===== src/rtl/step_pkg.sv =====
// Shared step/dir interface constants, so step generators and decoders agree on
// direction encoding and default pulse timing.
package step_pkg;

    localparam logic DIR_TO_MIN    = 1'b1;
    localparam int   DEF_POS_W     = 32;
    localparam int   DEF_MIN_HIGH  = 4;
    localparam int   DEF_MIN_LOW   = 4;
    localparam int   DEF_DIR_SETUP = 2;
    localparam int   DEF_CNT_W     = 8;

endpackage


===== src/rtl/sync_edge.sv =====
// Two-flop synchronizer for an asynchronous level, plus one-cycle rise/fall
// pulses derived from the synchronized value.
module sync_edge (
    input  logic clk,
    input  logic reset,
    input  logic d,
    output logic q,
    output logic rise,
    output logic fall
);

    logic s1;
    logic s2;
    logic s3;

    always_ff @(posedge clk) begin
        if (reset) begin
            s1 <= 1'b0;
            s2 <= 1'b0;
            s3 <= 1'b0;
        end else begin
            s1 <= d;
            s2 <= s1;
            s3 <= s2;
        end
    end

    assign q    = s2;
    assign rise = s2 & ~s3;
    assign fall = ~s2 & s3;

endmodule


===== src/rtl/step_dir_decoder.sv =====
// Step/dir receiver for one axis: tracks signed position, latches homed on
// endstop contact and raises sticky flags for pulse-width, dir-setup and overflow violations.
module step_dir_decoder
    import step_pkg::*;
#(
    parameter int POS_W     = DEF_POS_W,
    parameter int MIN_HIGH  = DEF_MIN_HIGH,
    parameter int MIN_LOW   = DEF_MIN_LOW,
    parameter int DIR_SETUP = DEF_DIR_SETUP,
    parameter int CNT_W     = DEF_CNT_W
) (
    input  logic                    clk,
    input  logic                    reset,
    input  logic                    step_in,
    input  logic                    dir_in,
    input  logic                    endstop_min,
    input  logic                    pos_load,
    input  logic signed [POS_W-1:0] pos_load_value,
    input  logic                    clear_err,
    output logic signed [POS_W-1:0] position,
    output logic                    step_strobe,
    output logic                    homed,
    output logic                    err_short_pulse,
    output logic                    err_dir_setup,
    output logic                    err_overflow
);

    localparam logic signed [POS_W-1:0] POS_MAX = {1'b0, {(POS_W-1){1'b1}}};
    localparam logic signed [POS_W-1:0] POS_MIN = {1'b1, {(POS_W-1){1'b0}}};

    logic step_s, step_rise, step_fall;
    logic dir_s, dir_rise, dir_fall;
    logic end_s, end_rise, unused_end_fall;

    sync_edge u_step_sync (.clk(clk), .reset(reset), .d(step_in),
                           .q(step_s), .rise(step_rise), .fall(step_fall));
    sync_edge u_dir_sync  (.clk(clk), .reset(reset), .d(dir_in),
                           .q(dir_s), .rise(dir_rise), .fall(dir_fall));
    sync_edge u_end_sync  (.clk(clk), .reset(reset), .d(endstop_min),
                           .q(end_s), .rise(end_rise), .fall(unused_end_fall));

    logic [CNT_W-1:0] high_cnt, low_cnt, dir_cnt, dir_age;
    logic [1:0]       fill;
    logic             warm, armed, seen_fall;
    logic             step_edge, step_live, blocked, at_limit;
    logic             short_hi, short_lo, dir_viol, ovf_viol;

    function automatic logic [CNT_W-1:0] sat_inc(input logic [CNT_W-1:0] v);
        return (&v) ? v : v + CNT_W'(1);
    endfunction

    // Steps count only once a genuine low level has been seen since reset, so a
    // line already high at reset release is not mistaken for a fresh edge.
    assign warm      = (fill == 2'd2);
    assign step_edge = step_rise & armed;
    assign step_live = step_edge & ~pos_load & ~end_rise;
    assign dir_age   = (dir_rise | dir_fall) ? '0 : dir_cnt;
    assign blocked   = (dir_s == DIR_TO_MIN) & end_s;
    assign at_limit  = (dir_s == DIR_TO_MIN) ? (position == POS_MIN) : (position == POS_MAX);

    assign short_hi  = step_fall & armed & (high_cnt < CNT_W'(MIN_HIGH));
    assign short_lo  = step_edge & seen_fall & (low_cnt < CNT_W'(MIN_LOW));
    assign dir_viol  = step_live & ~blocked & (dir_age < CNT_W'(DIR_SETUP));
    assign ovf_viol  = step_live & ~blocked & at_limit;

    always_ff @(posedge clk) begin
        if (reset) begin
            position        <= '0;
            step_strobe     <= 1'b0;
            homed           <= 1'b0;
            err_short_pulse <= 1'b0;
            err_dir_setup   <= 1'b0;
            err_overflow    <= 1'b0;
            high_cnt        <= '0;
            low_cnt         <= '0;
            dir_cnt         <= '0;
            fill            <= '0;
            armed           <= 1'b0;
            seen_fall       <= 1'b0;
        end else begin
            step_strobe <= 1'b0;
            high_cnt    <= step_s ? sat_inc(high_cnt) : '0;
            low_cnt     <= step_s ? '0 : sat_inc(low_cnt);
            dir_cnt     <= sat_inc(dir_age);
            fill        <= warm ? fill : fill + 2'd1;
            armed       <= armed | step_fall | (warm & ~step_s);
            seen_fall   <= seen_fall | step_fall;

            if (pos_load) begin
                position <= pos_load_value;
            end else if (end_rise) begin
                position <= '0;
            end else if (step_live) begin
                if (blocked) begin
                    position <= '0;
                end else if (!at_limit) begin
                    position    <= (dir_s == DIR_TO_MIN) ? position - POS_W'(1)
                                                         : position + POS_W'(1);
                    step_strobe <= 1'b1;
                end
            end

            if (end_rise) begin
                homed <= 1'b1;
            end

            // A violation in the same cycle as clear_err must survive the clear.
            err_short_pulse <= (err_short_pulse & ~clear_err) | short_hi | short_lo;
            err_dir_setup   <= (err_dir_setup & ~clear_err) | dir_viol;
            err_overflow    <= (err_overflow & ~clear_err) | ovf_viol;
        end
    end

endmodule

===== config.mk =====
export PLATFORM = asap7
export DESIGN_NAME = step_dir_decoder
export DESIGN_NICKNAME = d
export VERILOG_FILES = /design/src/rtl/step_pkg.sv /design/src/rtl/sync_edge.sv /design/src/rtl/step_dir_decoder.sv
export SDC_FILE = /design/constraint.sdc
export NUM_CORES = 1
export LEC_CHECK = 0
export ABC_AREA = 1
export BUFFER_PORTS_ARGS = -buffer_cell BUFx4_ASAP7_75t_R
export CORE_ASPECT_RATIO = 1.2
export CORE_MARGIN = 2
export CORE_UTILIZATION = 25
export CORNER = TC
export DETAILED_ROUTE_END_ITERATION = 6
export GPL_TIMING_DRIVEN = 1
export PLACE_DENSITY = 0.52
export SETUP_SLACK_MARGIN = 30.0
export SLEW_MARGIN = 10
export SYNTH_ARGS = -nofsm -noshare
export SYNTH_HDL_FRONTEND = slang
export SYNTH_SLANG_ARGS = --single-unit

===== constraint.sdc =====
# times in ps, capacitances in fF
create_clock -name clk -period 380 [get_ports clk]
set_clock_uncertainty 10 [all_clocks]
set_input_delay 76 -clock clk [delete_from_list [all_inputs] [get_ports clk]]
set_output_delay 76 -clock clk [all_outputs]
set_load 1 [all_outputs]

==> results of run 1 <==
## registers in the layout, summed over array words and instances (netlist names), 2 cells and up
| register | flops |
|---|---|
| fill | 2 |
| high_cnt | 8 |
| position | 32 |
| dir_cnt | 8 |
| low_cnt | 8 |
## metal layers
| layer | share of wire | vias to the layer above | wire length [um] | track usage |
|---|---|---|---|---|
| M7 | 0 | - | 0 | 0 |
| M6 | 0 | 0 | 0 | 0 |
| M5 | 0.029 | 0 | 68 | 0.01302 |
| M4 | 0.061 | 57 | 146 | 0.01736 |
| M3 | 0.52 | 212 | 1241 | 0.1220 |
| M2 | 0.39 | 3750 | 920 | 0.1090 |
| M1 | - | 2818 | - | - |
## area by class of cell
| type | instances | share of cell area |
|---|---|---|
| clock buffer | 11 | 0.01579 |
| sequential | 74 | 0.1901 |
| clock inverter | 5 | 0.006804 |
| multi-input combinational | 538 | 0.5261 |
| timing repair buffer | 175 | 0.1657 |
| inverter | 141 | 0.05636 |
| tap | 152 | 0.03903 |
## worst max path at each step
stage	endpoint	slack [ps]	depth (start not counted)
floorplan	position[12]	-5	13
global placement	position[10]	-4	12
detailed placement	position[1]	-10	12
CTS	position[1]	9	14
global route	position[9]	-7	13
finish	position[1]	2	14
## per-stage QoR
step           std cells  setup slack (ps)  power (W)
3_5_place_dp        1041            -9.768  0.0004975
3_3_place_gp        1041            -3.686  0.0004973
6_report            1096             2.193  0.0007165
4_1_cts             1094             9.110  0.0007208
5_1_grt             1096            -7.175  0.0007398
2_1_floorplan        781            -5.419  0.0004341
## synth_stat cells
master,n,area share
OAI21x1,46,0.060
AO32x1,3,0.0039
AND5x1,1,0.0013
AOI21x1,114,0.15
NOR3x1,3,0.0054
NAND3x1,8,0.014
BUFx4,1,0.0011
BUFx6f,8,0.013
XNOR2x2,13,0.023
AOI22x1,5,0.0081
NAND2x1,68,0.066
NAND2x2,8,0.013
INVx3,1,0.00081
INVx1,139,0.068
OA21x2,58,0.066
XOR2x2,40,0.071
AOI211x1,2,0.0039
FAx1,1,0.0023
AND3x1,10,0.0097
BUFx3,3,0.0029
OR3x1,7,0.0068
OR4x1,1,0.0011
AND2x2,18,0.018
AND4x1,3,0.0034
AO21x1,45,0.044
NAND3x2,1,0.0032
NOR2x1,67,0.065
DFFHQNx1,74,0.24
BUFx12f,2,0.0058
BUFx2,14,0.011
AO22x1,1,0.0015
NOR2x2,4,0.0065
OR2x2,11,0.011
INVx2,1,0.00065
## power breakdown
group | switching [W] | internal (W) | leakage [nW] | total (W)
clock | 0.000104 | 0.000104 | 3.24 | 0.000208
combinational | 0.000127 | 0.000123 | 88.8 | 0.000250
sequential | 0.0000130 | 0.000245 | 16.6 | 0.000258
## logic make-up (layout without fill, tap and decap cells)
family | after synthesis | in the layout | share of synthesized area
simple gates | 210 | 210 | 0.2245
flops | 74 | 74 | 0.2403
fa+ha+maj | 1 | 1 | 0.002273
xor+xnor | 53 | 53 | 0.09464
buf+inv | 169 | 332 | 0.1034
compound gates | 274 | 274 | 0.3349
## worst max-delay path, cell delays in order, from the launching register on
cell      delay (ps)
DFFHQNx2          66
BUFx6f            24
BUFx12f           20
BUFx12f           20
XOR2x2            41
NAND2x2           13
NOR2x1            14
AND2x2            26
NAND3x2           12
OAI21x1           27
BUFx6f            28
BUFx6f            18
INVx6              8
AOI21x1           10
OA21x2            24
## what timing repair did
| item | in CTS | in global routing |
|---|---|---|
| hold buffers | 0 | 0 |
| setup buffers | 33 | 2 |
| gates cloned | 4 | 0 |
| endpoints found under the setup margin | 37 | 40 |
| gates resized for setup | 55 | 2 |
| pin swaps | 57 | 14 |
==> insert_results.sql, run 1 <==
INSERT INTO impl_metrics (metric_group, metric, value, unit) VALUES
('timing', 'period_minus_slack', '377.8', 'ps'),
('floorplan', 'initial_utilization', '0.2541', ''),
('timing', 'final.period_utilization', '0.9942', ''),
('placed_design', 'post_dp_cell_area', '104.7', 'sq um'),
('worst_hold_path', 'timing.hold.worst_endpoint', 'u_end_sync.s1', ''),
('yosys', 'post_synth.cell_area_avg', '0.1150', 'sq um'),
('drt', 'route.final.wire_length', '2376', 'um'),
('layout', 'drive_gt1_frac', '0.3867', ''),
('clocking', 'numCtsBuffers', '9', ''),
('critical_path', 'depth_of_the_most_critical_reg_to_reg_path', '14', ''),
('critical_path', 'worst-path-max-fanout', '7', ''),
('layout', 'seqCellArea', '21.59', 'sq um'),
('critical_path', 'timing.rr.start', 'u_dir_sync.q', ''),
('clocking', 'clk-insertion-delay-late', '68', 'ps'),
('floorplan', 'num_rows', '76', ''),
('timing', 'timing.slew.headroom', '0.5743', ''),
('timing', 'finalSetupTns', '0', 'ps'),
('layout', 'layout.cells.most_common', 'INVx1', ''),
('critical_path', 'reg_to_reg_end', 'position[1]', ''),
('clocking', 'cts.clk_slew.worst_paths', '31', 'ps'),
('layout', 'diodes', '0', ''),
('timing', 'finalSetupViolations', '0', ''),
('grt', 'grt_use_total', '0.05436', ''),
('placed_design', 'dp_hpwl', '1889', 'um'),
('placed_design', 'port_buffer_count', '75', ''),
('clocking', 'maximum_count_of_clock_buffers_along_a_single_path', '2', ''),
('power_and_ir_drop', 'vdd_drop_max', '2501', 'uV'),
('yosys', 'ys_seq_elements', '74', ''),
('power_and_ir_drop', 'power.density', '6309', 'nW/um^2'),
('floorplan', 'fp.dieH', '24.76', 'um'),
('critical_path', 'arrival', '424', 'ps'),
('layout', 'n_fill_cell', '1740', ''),
('placed_design', 'place.gp.congestion', '0.5465', ''),
('timing', 'timing_worst_slew_pin_value', '136.2', 'ps'),
('timing', 'rsz0062_at_grt', 'yes', ''),
('yosys', 'synth_fp_nets', '821', ''),
('floorplan', 'coreArea', '353.5', 'sq um'),
('clocking', 'ctsRootBufferMaster', 'BUFx4', ''),
('layout', 'area.growth.synth_to_final', '26.44', '%'),
('drt', 'dr_total_vias', '6837', ''),
('timing', 'fmax', '2647', 'MHz'),
('power_and_ir_drop', 'cellLeakagePower', '108.6', 'nW'),
('yosys', 'ys.warnings.count', '1', ''),
('timing', 'worst_hold_slack', '21.10', 'ps'),
('critical_path', 'endpoint_kind', 'flop', ''),
('critical_path', 'rrSetupSlack', '2', 'ps'),
('worst_hold_path', 'timing.hold.worst.start', 'endstop_min', ''),
('floorplan', 'area_enclosed_by_the_die_boundary', '527.5', 'sq um'),
('yosys', 'yosys.cell_types.count', '34', ''),
('yosys', 'ys_seq_area_frac', '0.2403', ''),
('clocking', 'clock_tree.htree_level_count', '3', ''),
('layout', 'highest_count_cells_in_the_layout_ignoring_fill_and_taps', 'INVx1, AOI21x1, BUFx4', ''),
('drt', 'drcViolationCount', '0', ''),
('critical_path', 'crit_required', '427', 'ps'),
('critical_path', 'worst-setup-path-type', 'reg2reg', ''),
('timing', 'final-hold-violation-count', '0', ''),
('grt', 'grt_max_degree', '27', ''),
('drt', 'avgRoutedWirePerCell', '2.168', 'um'),
('critical_path', 'crit_path_start_kind', 'flop', ''),
('grt', 'grt_overflow_total', '0', ''),
('grt', 'grt_pass1_vias', '6692', ''),
('layout', 'design_area', '113.6', 'sq um'),
('critical_path', 'cp-startpoint', 'u_dir_sync.q', ''),
('flow_run', 'max_cap_violations', '0', ''),
('yosys', 'synth_cells', '781', ''),
('worst_hold_path', 'worst_hold_path_type', 'in2reg', ''),
('timing', 'final_max_slew_viol_count', '0', ''),
('yosys', 'synth_area', '89.81', 'sq um'),
('drt', 'detail_route.vias_per_cell', '6.238', ''),
('clocking', 'clock-sinks', '74', ''),
('run_status', 'run_status', 'finished, final reports clean', ''),
('layout', 'nets', '979', ''),
('layout', 'multi_input_area', '59.75', 'sq um'),
('drt', 'postRouteAntennaNets', '0', ''),
('layout', 'utilization', '0.3213', ''),
('floorplan', 'die_w', '21.30', 'um'),
('worst_hold_path', 'hold_path_depth', '2', ''),
('clocking', 'tritoncts', 'done', ''),
('floorplan', 'floorplan.io_pins', '76', ''),
('grt', 'grt_pass1_wl', '3583', 'um'),
('drt', 'drt-pass1-iter-count', '4', ''),
('drt', 'drt-initial-drc-count', '67', '');
(Power assumes the default switching activity.)
==> run 2, diff against run 1 <==
Settings changed: HOLD_SLACK_MARGIN set to 15.0, PLACE_DENSITY 0.52 to 0.51.
Clock period 380 ps to 438 ps, I/O delays scaled along.
==> run 2 against run 1 <==
Against the previous run: routed wire length shrank 5.7%; maximum frequency down 4.7%; cell count decreased by 6.9%; clock-buffer cell count is 1 lower; register-to-register slack gained 39 ps; via count fell by 5.4%; largest power group unchanged.
==> insert_results.sql, run 2 (synthesis results as in run 1) <==
INSERT INTO impl_metrics (metric_group, metric, value, unit) VALUES
('layout', 'area.growth.synth_to_final', '15.60', '%'),
('floorplan', 'die_w', '21.30', 'um'),
('placed_design', 'dp_hpwl', '1825', 'um'),
('timing', 'finalSetupTns', '0', 'ps'),
('worst_hold_path', 'timing.hold.worst.start', 'u_step_sync.s1', ''),
('critical_path', 'cp_slowest_stage_delay', '68', 'ps'),
('power_and_ir_drop', 'cellLeakagePower', '90.48', 'nW'),
('drt', 'detail_route.vias_per_cell', '6.344', ''),
('timing', 'final_max_slew_viol_count', '0', ''),
('layout', 'register_bank_with_the_most_flops', 'position', ''),
('flow_run', 'max_cap_violations', '0', ''),
('clocking', 'ctsRootBufferMaster', 'BUFx4', ''),
('drt', 'drcViolationCount', '0', ''),
('layout', 'final_cell_count_no_fill', '1020', ''),
('timing', 'period_minus_slack', '396.6', 'ps'),
('critical_path', 'critical_path_end', 'position[19]', ''),
('grt', 'grt_pass1_vias', '6266', ''),
('critical_path', 'worst-setup-path-type', 'reg2reg', ''),
('timing', 'rsz0062_at_grt', 'yes', ''),
('critical_path', 'timing.rr.start', 'u_dir_sync.q', ''),
('clocking', 'numCtsBuffers', '9', ''),
('grt', 'grt_max_degree', '39', ''),
('layout', 'utilization', '0.2937', ''),
('clocking', 'clk-insertion-delay-late', '67', 'ps'),
('critical_path', 'reg_to_reg_end', 'position[19]', ''),
('timing', 'finalSetupViolations', '0', ''),
('drt', 'route.final.wire_length', '2241', 'um'),
('floorplan', 'area_enclosed_by_the_die_boundary', '527.5', 'sq um'),
('grt', 'grt_pass1_wl', '3382', 'um'),
('critical_path', 'depth_of_the_most_critical_reg_to_reg_path', '11', ''),
('critical_path', 'cp-startpoint', 'u_dir_sync.q', ''),
('grt', 'grt_use_total', '0.05093', ''),
('critical_path', 'rrSetupSlack', '41', 'ps'),
('critical_path', 'cp_num_cells', '11', ''),
('drt', 'drt-pass1-iter-count', '4', ''),
('clocking', 'maximum_count_of_clock_buffers_along_a_single_path', '2', ''),
('clocking', 'clock-sinks', '74', ''),
('drt', 'postRouteAntennaNets', '0', ''),
('timing', 'final-hold-violation-count', '0', ''),
('floorplan', 'initial_utilization', '0.2541', ''),
('critical_path', 'crit_chain', 'BUFx6f, XOR2x2, NAND2x2, NOR2x2, NAND2x2, NOR2x2, NAND3x2, OAI21x1, BUFx10, AO21x1, AOI21x1', ''),
('power_and_ir_drop', 'vdd_drop_max', '1440', 'uV'),
('drt', 'dr_total_vias', '6471', ''),
('layout', 'largest_register_ffs', '32', ''),
('run_status', 'run_status', 'finished, final reports clean', ''),
('critical_path', 'worst-path-max-fanout', '22', ''),
('timing', 'final.period_utilization', '0.9056', ''),
('layout', 'layout.cells.most_common', 'INVx1', ''),
('timing', 'timing_worst_slew_pin_value', '145.6', 'ps'),
('timing', 'fmax', '2521', 'MHz'),
('drt', 'drt-initial-drc-count', '63', ''),
('critical_path', 'crit_path_start_kind', 'flop', ''),
('layout', 'highest_count_cells_in_the_layout_ignoring_fill_and_taps', 'INVx1, AOI21x1, BUFx4', ''),
('critical_path', 'critical-path-slowest-cell', 'DFFHQNx2', ''),
('clocking', 'clock_tree.htree_level_count', '3', ''),
('layout', 'diodes', '0', ''),
('clocking', 'cts.clk_slew.worst_paths', '30', 'ps'),
('critical_path', 'endpoint_kind', 'flop', ''),
('timing', 'timing.slew.headroom', '0.5450', ''),
('critical_path', 'worst-path-buf-inv', '2', ''),
('grt', 'grt_overflow_total', '0', ''),
('drt', 'avgRoutedWirePerCell', '2.197', 'um'),
('floorplan', 'coreArea', '353.5', 'sq um'),
('worst_hold_path', 'worst_hold_path_type', 'reg2reg', ''),
('floorplan', 'floorplan.io_pins', '76', ''),
('placed_design', 'dp_cells', '990', ''),
('layout', 'drive_gt1_frac', '0.3134', ''),
('floorplan', 'fp.dieH', '24.76', 'um'),
('layout', 'nets', '903', ''),
('power_and_ir_drop', 'power.density', '5493', 'nW/um^2'),
('placed_design', 'port_buffer_count', '75', ''),
('critical_path', 'critical_path.top_delay_family', 'simple AND/OR/NAND/NOR gates', ''),
('critical_path', 'arrival', '440', 'ps'),
('clocking', 'tritoncts', 'done', ''),
('placed_design', 'place.gp.congestion', '0.5457', ''),
('floorplan', 'num_rows', '76', ''),
('critical_path', 'crit_required', '482', 'ps');
-- run 2: how the worst min path moves through the flow --
stage	end	slack, ps	depth (start not counted)
after floorplan	u_dir_sync.q	39	1
after global placement	u_dir_sync.q	39	1
after detailed placement	u_dir_sync.q	39	1
after CTS	u_end_sync.s1	30	2
after global routing	u_end_sync.s1	28	2
final	u_step_sync.q	33	1
-- run 2: final cells by class --
class / instances / area, sq um
timing repair buffer: 99 / 10.19
sequential: 74 / 21.59
tap: 152 / 4.432
clock inverter: 6 / 1.079
fill: 1722 / 249.7
multi-input combinational: 538 / 58.95
inverter: 141 / 6.226
clock buffer: 10 / 1.356
-- run 2: per-stage QoR --
| step | cell area (sq um) | power (W) | worst slack (ps) | hold WS, ps |
|---|---|---|---|---|
| 6_report | 103.8 | 0.0005703 | 41.36 | 32.67 |
| 5_1_grt | 103.8 | 0.0005925 | 26.80 | 27.75 |
| 4_1_cts | 102.3 | 0.0005705 | 34.45 | 29.76 |
| 3_5_place_dp | 99.89 | 0.0004135 | 34.23 | 38.91 |
| 3_3_place_gp | 99.89 | 0.0004133 | 37.70 | 38.79 |
| 2_1_floorplan | 89.81 | 0.0003749 | 30.23 | 38.86 |
-- run 2: worst reg2reg max path: stages, from the launching register on --
cell and delay [ps]:
DFFHQNx2 68, BUFx6f 32, XOR2x2 54, NAND2x2 23, NOR2x2 19, NAND2x2 20
NOR2x2 18, NAND3x2 19, OAI21x1 29, BUFx10 39, AO21x1 41, AOI21x1 13
-- run 2: per-layer routing --
metal / global-route usage / part of all wire / routed length [um] / up-vias
M1: - / - / - / 2666
M2: 0.1033 / 0.38 / 842 / 3572
M3: 0.1119 / 0.53 / 1186 / 179
M4: 0.01831 / 0.064 / 144 / 54
M5: 0.01189 / 0.030 / 67 / 0
M6: 0 / 0 / 0 / 0
M7: 0 / 0 / 0 / -
-- run 2: what timing repair did --
item | 4_1_cts | 5_1_grt
setup endpoints to repair | 0 | 26
setup buffers | 0 | 13
hold buffers | 0 | 0
resized for setup | 0 | 11
-- run 2: power by group --
part | switching, W | total (W) | internal, W
combinational | 0.000102 | 0.000186 | 0.0000841
sequential | 0.0000113 | 0.000224 | 0.000213
clock | 0.0000908 | 0.000160 | 0.0000693
total | 0.000204 | 0.000570 | 0.000366
